[src/rtl/aibcr3_bsr_scan_ctrl.sv]
// aibcr3_bsr_scan_ctrl: initiator of the AIB IO boundary-scan chain.
// One capture-shift-update pass per start; words stream in on tx and out on rx.
module aibcr3_bsr_scan_ctrl #(
    parameter int CHAIN_LEN = 96,
    parameter int DW        = 8,
    parameter int CNT_W     = 7
) (
    input  logic          jtag_clk,
    input  logic          jtag_rst,
    input  logic          start,
    input  logic          mode_en,
    input  logic          intest_en,
    input  logic [DW-1:0] tx_data,
    input  logic          tx_valid,
    output logic          tx_ready,
    output logic [DW-1:0] rx_data,
    output logic          rx_valid,
    input  logic          rx_ready,
    input  logic          jtag_rx_scan_out,
    output logic          jtag_clkdr_out,
    output logic          jtag_tx_scan_in,
    output logic          jtag_tx_scanen_in,
    output logic          jtag_mode_in,
    output logic          jtag_intest,
    output logic          jtag_rstb_en,
    output logic          busy,
    output logic          done
);
    localparam int PW = (DW > 1) ? $clog2(DW) : 1;

    typedef enum logic [2:0] {
        IDLE  = 3'd0,
        CAP   = 3'd1,
        SHIFT = 3'd2,
        UPD   = 3'd3,
        DONE  = 3'd4
    } state_e;

    state_e           state_q, state_d;
    logic             ph_q, ph_d;
    logic [CNT_W-1:0] bit_q, bit_d;
    logic [PW-1:0]    pos_q, pos_d;
    logic [DW-1:0]    word_q, word_d;
    logic [DW-1:0]    rxb_q, rxb_d;
    logic [DW-1:0]    rx_data_q, rx_data_d;
    logic             have_tx_q, have_tx_d;
    logic             rx_valid_q, rx_valid_d;
    logic             scan_in_q, scan_in_d;
    logic             mode_q, mode_d;
    logic             intest_q, intest_d;

    logic in_p0;
    logic last_bit;
    logic last_pos;
    logic rx_ok;
    logic tx_fire;
    logic can_go;
    logic cur_bit;

    // ph_q is the scan clock itself, so clkdr comes straight off a flop
    assign in_p0    = (state_q == SHIFT) && !ph_q;
    assign last_bit = (bit_q == CNT_W'(CHAIN_LEN - 1));
    assign last_pos = (pos_q == PW'(DW - 1)) || last_bit;
    assign rx_ok    = !rx_valid_q || rx_ready;
    assign tx_fire  = in_p0 && (pos_q == '0) && !have_tx_q && tx_valid;
    assign can_go   = (have_tx_q || tx_valid) && rx_ok;
    assign cur_bit  = have_tx_q ? word_q[pos_q] : tx_data[0];

    always_ff @(posedge jtag_clk) begin
        if (jtag_rst) begin
            state_q    <= IDLE;
            ph_q       <= 1'b0;
            bit_q      <= '0;
            pos_q      <= '0;
            word_q     <= '0;
            rxb_q      <= '0;
            rx_data_q  <= '0;
            have_tx_q  <= 1'b0;
            rx_valid_q <= 1'b0;
            scan_in_q  <= 1'b0;
            mode_q     <= 1'b0;
            intest_q   <= 1'b0;
        end else begin
            state_q    <= state_d;
            ph_q       <= ph_d;
            bit_q      <= bit_d;
            pos_q      <= pos_d;
            word_q     <= word_d;
            rxb_q      <= rxb_d;
            rx_data_q  <= rx_data_d;
            have_tx_q  <= have_tx_d;
            rx_valid_q <= rx_valid_d;
            scan_in_q  <= scan_in_d;
            mode_q     <= mode_d;
            intest_q   <= intest_d;
        end
    end

    always_comb begin
        state_d    = state_q;
        ph_d       = ph_q;
        bit_d      = bit_q;
        pos_d      = pos_q;
        word_d     = word_q;
        rxb_d      = rxb_q;
        rx_data_d  = rx_data_q;
        have_tx_d  = have_tx_q;
        rx_valid_d = rx_valid_q;
        scan_in_d  = scan_in_q;
        mode_d     = mode_q;
        intest_d   = intest_q;

        if (rx_valid_q && rx_ready) begin
            rx_valid_d = 1'b0;
        end

        unique case (state_q)
            IDLE: begin
                if (start) begin
                    state_d   = CAP;
                    ph_d      = 1'b0;
                    bit_d     = '0;
                    pos_d     = '0;
                    have_tx_d = 1'b0;
                    rxb_d     = '0;
                    mode_d    = mode_en;
                    intest_d  = intest_en;
                end
            end
            CAP: begin
                ph_d = !ph_q;
                if (ph_q) begin
                    state_d = SHIFT;
                end
            end
            SHIFT: begin
                if (!ph_q) begin
                    if (tx_fire) begin
                        word_d    = tx_data;
                        have_tx_d = 1'b1;
                    end
                    // a tx word may be taken while rx is still blocking
                    if (can_go) begin
                        ph_d         = 1'b1;
                        scan_in_d    = cur_bit;
                        rxb_d[pos_q] = jtag_rx_scan_out;
                    end
                end else begin
                    ph_d = 1'b0;
                    if (last_pos) begin
                        rx_valid_d = 1'b1;
                        rx_data_d  = rxb_q;
                        rxb_d      = '0;
                        have_tx_d  = 1'b0;
                        pos_d      = '0;
                    end else begin
                        pos_d = pos_q + 1'b1;
                    end
                    if (last_bit) begin
                        state_d = UPD;
                    end else begin
                        bit_d = bit_q + 1'b1;
                    end
                end
            end
            UPD: begin
                if (!ph_q) begin
                    if (rx_ok) begin
                        ph_d = 1'b1;
                    end
                end else begin
                    ph_d    = 1'b0;
                    state_d = DONE;
                end
            end
            DONE: begin
                state_d = IDLE;
            end
            default: begin
                state_d = IDLE;
                ph_d    = 1'b0;
            end
        endcase
    end

    always_comb begin
        tx_ready          = tx_fire;
        rx_valid          = rx_valid_q;
        rx_data           = rx_data_q;
        jtag_clkdr_out    = ph_q;
        jtag_tx_scan_in   = in_p0 ? cur_bit : scan_in_q;
        jtag_tx_scanen_in = (state_q == SHIFT);
        jtag_mode_in      = mode_q;
        jtag_intest       = intest_q;
        busy              = (state_q != IDLE);
        jtag_rstb_en      = (state_q != IDLE);
        done              = (state_q == DONE);
    end

endmodule

[config.mk]
export PLATFORM = asap7
export DESIGN_NAME = aibcr3_bsr_scan_ctrl
export DESIGN_NICKNAME = d
export VERILOG_FILES = /design/src/rtl/aibcr3_bsr_scan_ctrl.sv
export SDC_FILE = /design/constraint.sdc
export NUM_CORES = 1
export LEC_CHECK = 0
export ABC_CLOCK_PERIOD_IN_PS = 988
export BUFFER_PORTS_ARGS = -buffer_cell BUFx2_ASAP7_75t_R
export CORE_MARGIN = 3
export CORE_UTILIZATION = 50
export CORNER = WC
export DETAILED_ROUTE_END_ITERATION = 10
export PLACE_DENSITY = 0.81
export SETUP_SLACK_MARGIN = 2.0
export SYNTH_ARGS = -nofsm -noshare
export SYNTH_HDL_FRONTEND = slang
export SYNTH_SLANG_ARGS = --single-unit
[constraint.sdc]
# times in ps, capacitances in fF
create_clock -name jtag_clk -period 988 [get_ports jtag_clk]
set_clock_uncertainty 10 [all_clocks]
set_input_delay 197.6 -clock jtag_clk [delete_from_list [all_inputs] [get_ports jtag_clk]]
set_output_delay 197.6 -clock jtag_clk [all_outputs]
set_load 1 [all_outputs]
# == Word-level counts from Yosys, hierarchy flattened ==
# Index checks and enable logic that the tools add are counted.
# classes
add_sub_neg,2
order_cmp,2
eq_ne,15
mux,40
bitwise_logic,2
reduce_logical,27
# ops
op,n
8-bit two-way mux,4
3-bit two-way mux,8
7-bit two-way mux,3
1-bit two-way mux,16
8-bit one-hot mux with 2 select lines,1
7-bit one-hot mux with 2 select lines,1
3-bit one-hot mux with 4 select lines,1
3-bit AND reduction,4
4-bit AND reduction,3
8-bit bitwise mux,1
2-bit != test (second input constant),4
7-bit by 1-bit adder with 7-bit output (second input constant),1
7-bit == test (second input constant),1
1-bit logical AND,7
3-bit by 2-bit == test with 1-bit output (second input constant),2
3-bit == test (second input constant),2
3-bit logical NOT,2
3-bit by 2-bit != test with 1-bit output (second input constant),2
3-bit one-hot mux with 2 select lines,1
1-bit one-hot mux with 5 select lines,1
5-bit AND reduction,1
3-bit by 4-bit < comparator with 1-bit output (second input constant),1
2-bit by 1-bit != test with 1-bit output (second input constant),2
2-bit AND reduction,2
other kinds (12),17
# word_totals
reg_bits,43
inputBits,16
output_inout_bits,18
wordCells,100

# == Logic depth before layout (Yosys ltp) ==
# Gate-level depths: netlist of the first run.
# depth
ltp_word,8
mapped_depth,9
mapped_depth_nobuf,6

# == Least setup slack after synthesis of the first run ==
# OpenSTA, ideal clock, no wires.
# synth_path
path_type,input port to output port
start,input port tx_valid
end,output port tx_ready
arrival_time_ps,351.0
required_ps,780.4
setup_slack_ps,429.4
stages,5
path_buffers,2
cell_sequence,NAND2x1 OR3x1 BUFx3 BUFx3 INVx1
# synth_between
elab_chain_len,1
# synth_rtl
item,line_no,source
"start, declared",14,"input logic tx_valid,"
1-bit logical AND,65,assign tx_fire = in_p0 && (pos_q == '0) && !have_tx_q && tx_valid;
"end, declared",15,"output logic tx_ready,"
# No other way between the ends.

# == Worst setup path in the final report of the first run ==
# layout_path
start,register state_q[2]
end,output port tx_ready
# layout_between
elab_chain_len,5
# layout_rtl
item,line_no,source
"start, declared",39,"state_e state_q, state_d;"
"start signal, assigned",84,state_q <= state_d;
3-bit by 2-bit == test with 1-bit output,61,assign in_p0 = (state_q == SHIFT) && !ph_q;
1-bit logical AND,61,
1-bit logical AND (3 in a row),65,
# No other way between the ends.

==> impl_metrics.toml, run 1 <==
[pwr]
ir_worst_vdd_mv = 0.541
p_total_uw = 73.8
powerDensity_nw_per_um2 = 2010
p_leak_nw = 464

[cts]
cts_buffers = 5
clock_latency_ps = 79
clockBufferDepth = 2
cts_tree = "done"
clock-sinks = 43
path_clk_slew_ps = 57
cts_root_buf = "BUFx2"
cts_setup_buffers = 0
cts_max_level = 2
post_cts_resized = 0
ctsHoldBuffers = 0

[route]
first_pass_iters = 4
drc = 0
highest_layer = "M5"
vias = 2317
viasPerCell = 6.74
routed-wl-m4_um = 53
drt_iter0_drc = 47
antenna_left = 0
post_drt_wl_per_cell_um = 1.78
dr_wl_m3_um = 273
wl_um = 614
drt-m2-wl_um = 262

[finish]
nNetsFinal = 302
final_layout_size_suffix_gt1_frac = 0.367
antennaDiodeCount = 0
n_fill_cell = 356
area_growth_pct = 5.80
final_area_um2 = 36.7

[timing]
rsz0062_at_grt = "no"
period_share = 0.770
hold_viol = 0
relSlewSlack = 0.224
tightest_slew_ps = 248
fin_ws_ps = 227
setup-tns-final_ps = 0
drv_slew = 0
fin_crit_ps = 761
max_freq_mhz = 1310
setup_viol = 0

[synth]
synth_area_leader_cell = "DFFHQNx1"
synth_seq_area_share = 0.361
synthTopCellsByArea = "DFFHQNx1 36%, OA211x2 7.4%, NAND2x1 7.3%"
yosys_warnings = 1
synthCells = 281
synth_top_area_share = 0.361
synth-seq-cells = 43
synth_cell_type_count = 32
syn-cell-area_um2 = 34.7
avgSynthCellArea_um2 = 0.123
syn_nets = 297

[worst_setup_path]
worstReg2RegEnd = "word_q[6]"
cp_max_fo = 17
reg2reg_depth = 5
cp-endpoint = "tx_ready"
worstPathArrival_ps = 553
r2r-start = "state_q[2]"
end_kind = "output port"
cp.required_ps = 780
worstSetupStartpointType = "flip-flop"
r2r_slack_ps = 480
crit_start = "state_q[2]"
crit_type = "flip-flop to output port"

[placed_design]
dpl.hpwl_um = 486
io_buffers = 33
gp_congestion = 0.526
place_area_um2 = 36.0
dpl_worst_slack_ps = 331

[floorplan]
core_um2 = 64.7
die_w_um = 14.3
ioPinCount = 34
num_rows = 29
fp.dieArea_um2 = 205
initial_utilization = 0.536
dieHeight_um = 14.3

[global_route]
grt_pass1_vias = 2145
grt_max_degree = 29
grt_pass1_wl_um = 1010
grt.overflow.total = 0
grtUsageTotal = 0.0361

[worst_hold_path]
holdCritStartpoint = "rxb_q[7]"
hold_path_class = "flip-flop to flip-flop"

[run_status]
status = "finished, final reports clean"

[flow_run]
drv_cap = 0
## worst min path at each step
stage               end  cells past startpoint
4_1_cts        rxb_q[7]                      1
5_1_grt        rxb_q[6]                      1
3_5_place_dp   rxb_q[7]                      1
6_report       rxb_q[7]                      1
3_3_place_gp   rxb_q[7]                      1
2_1_floorplan  rxb_q[1]                      1
## placed cells by master (no fill, tap or decap), drive strengths merged
cell type,n
AOI211,1
BUF,40
AOI21,4
OA22,1
AND4,3
OA33,1
OA21,11
NAND2,29
AOI22,2
AND3,13
OR2,3
AO21,15
OR4,7
XNOR2,3
DFFHQN,43
AND2,20
AO22,1
INV,30
OR5,5
OR3,8
OAI21,3
AOI221,8
AO32,1
NOR2,12
OA211,22
## cells in the mapped netlist, drive strengths merged
cell	instances
AO32	1
OAI21	3
OR2	3
INV	30
AOI21	4
OR4	7
OR3	8
DFFHQN	43
NOR2	12
AO22	1
AOI211	1
OA21	11
XNOR2	3
OR5	5
AOI221	8
OA22	1
AND4	3
NAND2	29
AND3	13
AOI22	2
AND2	20
AO21	15
OA211	22
BUF	35
OA33	1
## cell families (layout without fill, tap and decap cells)
kind of cell	Yosys count	count (layout)	share of synthesized area
AO/OA/AOI/OAI	70	70	0.244
XOR/XNOR	3	3	0.0139
buffers and inverters	65	70	0.118
flip-flops	43	43	0.361
AND/OR/NAND/NOR	100	100	0.263
## flip-flops by register name, summed over array words and instances (netlist names)
name,cells
have_tx_q,1
jtag_clkdr_out,1
state_q,3
pos_q,3
rx_data,8
jtag_intest,1
rx_valid,1
word_q,8
scan_in_q,1
jtag_mode_in,1
bit_q,7
rxb_q,8
## metrics by stage
step,instances,hold WS [ps],util
after global routing,344,87.2,0.568
final,344,82.2,0.568
after detailed placement,337,84.0,0.557
after floorplan,281,78.8,-
after global placement,337,83.4,0.557
after CTS,344,83.7,0.568
## per-layer routing
metal	vias to the layer above	track usage
M7	-	0
M6	0	0
M5	0	0.0132
M4	23	0.0151
M3	114	0.0647
M2	1220	0.0829
M1	960	-
## layout make-up
class	count	area [um2]	share of cell area
clock buffers	7	0.685	0.0187
inverters	30	1.33	0.0361
multi-input cells	173	18.1	0.492
flip-flops and latches	43	12.5	0.342
well taps	58	1.69	0.0461
repair buffers	33	2.41	0.0655
## power breakdown
group / leakage, nW / switching, mW / internal (mW) / total (mW)
Combinational: 344 / 0.00528 / 0.00470 / 0.0103
Clock: 10.8 / 0.0121 / 0.00882 / 0.0209
Sequential: 109 / 0.00114 / 0.0414 / 0.0426
Total: 464 / 0.0185 / 0.0549 / 0.0738
## worst max-delay path: stages, from the launching register on
cell and delay, ps:
DFFHQNx1 123, NAND2x1 41, OR3x1 94, OR3x1 135
INVx1 34, BUFx2 40
Note: power is estimated with default switching activity, not from simulation.
==> run 2, diff against run 1 <==
--- a/config.mk
+++ b/config.mk
@@ -5,7 +5,7 @@
 export SDC_FILE = /design/constraint.sdc
 export NUM_CORES = 1
 export LEC_CHECK = 0
-export ABC_CLOCK_PERIOD_IN_PS = 988
+export ABC_CLOCK_PERIOD_IN_PS = 790
 export BUFFER_PORTS_ARGS = -buffer_cell BUFx2_ASAP7_75t_R
 export CORE_MARGIN = 3
 export CORE_UTILIZATION = 50
==> constraint.sdc (replaced) <==
# times in ps, capacitances in fF
create_clock -name jtag_clk -period 790 [get_ports jtag_clk]
set_clock_uncertainty 10 [all_clocks]
set_input_delay 158 -clock jtag_clk [delete_from_list [all_inputs] [get_ports jtag_clk]]
set_output_delay 158 -clock jtag_clk [all_outputs]
set_load 1 [all_outputs]
==> impl_metrics.toml, run 2 (synthesis gave the netlist of run 1 again) <==
[run_status]
status = "finished, final reports clean"

[global_route]
grt.overflow.total = 0
grtUsageTotal = 0.0371
grt_max_degree = 29
grt_pass1_vias = 2177
grt_pass1_wl_um = 1030

[worst_setup_path]
end_kind = "output port"
crit_type = "flip-flop to output port"
worstSetupStartpointType = "flip-flop"
reg2reg_depth = 6
worstPathArrival_ps = 517
cp_max_fo = 12
cp.required_ps = 622

[timing]
fin_ws_ps = 105
setup_viol = 0
holdWs_ps = 82.7
relSlewSlack = 0.240
rsz0062_at_grt = "no"
fin_crit_ps = 685
max_freq_mhz = 1460
tightest_slew_ps = 243
period_share = 0.867
setup-tns-final_ps = 0
hold_viol = 0
drv_slew = 0

[cts]
clockBufferDepth = 2
clock_latency_ps = 83
cts_tree = "done"
path_clk_slew_ps = 61
post_cts_resized = 0
clock-sinks = 43
cts_buffers = 5
ctsHoldBuffers = 0
cts_max_level = 2
cts_root_buf = "BUFx2"
cts_setup_buffers = 0

[placed_design]
io_buffers = 33
dp.cells = 338
place_area_um2 = 36.1
dpl.hpwl_um = 492
dpl_worst_slack_ps = 203
gp_congestion = 0.517

[route]
drt_iter0_drc = 62
antenna_left = 0
wl_um = 629
vias = 2324
first_pass_iters = 4
post_drt_wl_per_cell_um = 1.82
viasPerCell = 6.72
drc = 0

[floorplan]
core_um2 = 64.7
num_rows = 29
dieHeight_um = 14.3
ioPinCount = 34
fp.dieArea_um2 = 205
initial_utilization = 0.536
die_w_um = 14.3

[pwr]
powerDensity_nw_per_um2 = 2550
ir_worst_vdd_mv = 1.03
p_leak_nw = 466
p_total_uw = 93.8

[worst_hold_path]
hold_depth = 1
hold_path_class = "flip-flop to flip-flop"

[finish]
fin_util = 0.570
antennaDiodeCount = 0
final_layout_size_suffix_gt1_frac = 0.372
final_area_um2 = 36.9
final_common_cell = "DFFHQNx1"
nNetsFinal = 303
instances_no_fill = 346
layout_common_cells = "43 x DFFHQNx1, 39 x BUFx2, 29 x INVx1, 29 x NAND2x1, 22 x OA211x2"
area_growth_pct = 6.22

[flow_run]
drv_cap = 0
[run 2: per-layer routing]
layer	track usage	routed length, um	vias to the layer above
M1	-	-	963
M6	0	0	0
M4	0.0162	53	28
M2	0.0799	253	1232
M3	0.0671	284	101
M7	0	0	-
M5	0.0186	37	0
[run 2: final timing paths]
check	slack (ps)	end	start
hold reg to reg	83	rxb_q[1]	rxb_q[1]
setup reg to reg	290	word_q[0]	jtag_clkdr_out
setup / recovery	105	jtag_tx_scan_in	pos_q[1]
hold / removal	83	rxb_q[1]	rxb_q[1]
[run 2: cell type report]
cell class                 instances  area [um2]
timing repair buffer              34        2.48
fill                             372        27.8
clock inverter                     1      0.0729
tap                               58        1.69
multi-input combinational        173        18.1
clock buffer                       7       0.685
inverter                          30        1.33
sequential                        43        12.5
[run 2: power breakdown]
part           total, mW  switching, mW  internal (mW)
sequential        0.0533        0.00144         0.0518
clock             0.0277         0.0162         0.0115
combinational     0.0128        0.00657        0.00588
total             0.0938         0.0242         0.0691
[run 2: critical path, cell delays in order (launching register included)]
cell and delay [ps]:
DFFHQNx1 141, INVx1 78, AO21x1 46, AO22x1 39
OR4x1 69, AOI22x1 25, BUFx2 37
==> run 3, diff against run 2 <==
--- a/config.mk
+++ b/config.mk
@@ -11,7 +11,8 @@
 export CORE_UTILIZATION = 50
 export CORNER = WC
 export DETAILED_ROUTE_END_ITERATION = 10
-export PLACE_DENSITY = 0.81
+export MAX_ROUTING_LAYER = M5
+export PLACE_DENSITY = 0.72
 export SETUP_SLACK_MARGIN = 2.0
 export SYNTH_ARGS = -nofsm -noshare
 export SYNTH_HDL_FRONTEND = slang
==> impl_metrics.toml, run 3 (synthesis gave the netlist of run 1 again) <==
[run_status]
status = "finished, final reports clean"

[timing]
setup_viol = 0
fin_crit_ps = 692
rsz0062_at_grt = "no"
holdWs_ps = 82.4
tightest_slew_ps = 251
drv_slew = 0
max_freq_mhz = 1440
hold_viol = 0
period_share = 0.876
setup-tns-final_ps = 0
relSlewSlack = 0.217

[global_route]
grtUsageTotal = 0.0492
grt.overflow.total = 0
grt_pass1_wl_um = 1040
grt_max_degree = 29
grt_pass1_vias = 2134

[worst_setup_path]
cp.required_ps = 622
cp_max_fo = 12
worstSetupStartpointType = "flip-flop"
crit_type = "flip-flop to output port"
end_kind = "output port"
worstPathArrival_ps = 524
reg2reg_depth = 6
r2r_slack_ps = 291

[cts]
cts_tree = "done"
cts_max_level = 2
cts_root_buf = "BUFx2"
path_clk_slew_ps = 62
post_cts_resized = 0
ctsHoldBuffers = 0
cts_buffers = 5
clockBufferDepth = 2
clock-sinks = 43
cts_setup_buffers = 0
clock_latency_ps = 82

[route]
antenna_left = 0
viasPerCell = 6.63
post_drt_wl_per_cell_um = 1.83
first_pass_iters = 4
dr_wl_m3_um = 303
vias = 2300
drt_iter0_drc = 37
drc = 0
routed-wl-m4_um = 32
drt-m2-wl_um = 265
wl_um = 636

[finish]
final_area_um2 = 36.9
antennaDiodeCount = 0
area_growth_pct = 6.30
instances_no_fill = 347
layout_common_cells = "43 x DFFHQNx1, 42 x BUFx2, 29 x INVx1, 29 x NAND2x1, 22 x OA211x2"
nNetsFinal = 304
final_layout_size_suffix_gt1_frac = 0.374
final_common_cell = "DFFHQNx1"

[pwr]
p_seq_frac = 0.573
switching_power_uw = 23.8
powerDensity_nw_per_um2 = 2520
ir_worst_vdd_mv = 0.621
p_leak_nw = 467
combinationalPowerShare = 0.138
clkPwrFrac = 0.289
swShare = 0.256
p_total_uw = 93.0
intPower_uw = 68.8

[floorplan]
num_rows = 29
core_um2 = 64.7
dieHeight_um = 14.3
fp.dieArea_um2 = 205
initial_utilization = 0.536
die_w_um = 14.3
ioPinCount = 34

[placed_design]
dp.cells = 339
gp_congestion = 0.577
io_buffers = 33
place_area_um2 = 36.2
dpl.hpwl_um = 487

[flow_run]
drv_cap = 0

[worst_hold_path]
hold_depth = 1
hold_path_class = "flip-flop to flip-flop"
==> run 3: power groups by stage <==
stage | Sequential [mW] | Clock (mW) | Combinational, mW
after floorplan | 0.0549 | 0 | 0.0112
after global placement | 0.0555 | 0 | 0.0128
after detailed placement | 0.0555 | 0 | 0.0129
after CTS | 0.0533 | 0.0275 | 0.0129
after global routing | 0.0535 | 0.0290 | 0.0136
final | 0.0533 | 0.0269 | 0.0128
==> run 3: layout make-up <==
class | instances | area [um2]
clock buffers | 8 | 0.714
fillers | 353 | 27.8
inverters | 30 | 1.33
multi-input cells | 173 | 18.1
flip-flops and latches | 43 | 12.5
well taps | 58 | 1.69
repair buffers | 35 | 2.55
==> run 3: through the flow <==
| step | setup slack, ps | utilization |
|---|---|---|
| after floorplan | 277 | - |
| after global placement | 208 | 0.559 |
| after detailed placement | 200 | 0.559 |
| after CTS | 96.6 | 0.570 |
| after global routing | 73.2 | 0.570 |
| final | 97.8 | 0.570 |
==> run 3: critical path, cell delays in order (launching register included) <==
cell and delay [ps]:
DFFHQNx1 141, INVx1 81, AO21x1 47, AO22x1 41
OR4x1 69, AOI22x1 25, BUFx2 38
==> run 3: worst paths after layout <==
check                                    start               to
worst max register to register  jtag_clkdr_out        word_q[6]
worst min register to register        rxb_q[1]         rxb_q[1]
worst max-delay path                  pos_q[1]  jtag_tx_scan_in
worst min-delay path                  rxb_q[1]         rxb_q[1]
==> run 3: metal layers <==
| metal | up-vias | share of wire | global-route usage |
|---|---|---|---|
| M1 | 965 | - | - |
| M2 | 1224 | 0.42 | 0.0823 |
| M3 | 79 | 0.48 | 0.0710 |
| M4 | 32 | 0.050 | 0.0136 |
| M5 | 0 | 0.055 | 0.0176 |
| M6 | 0 | 0 | - |
| M7 | - | 0 | - |
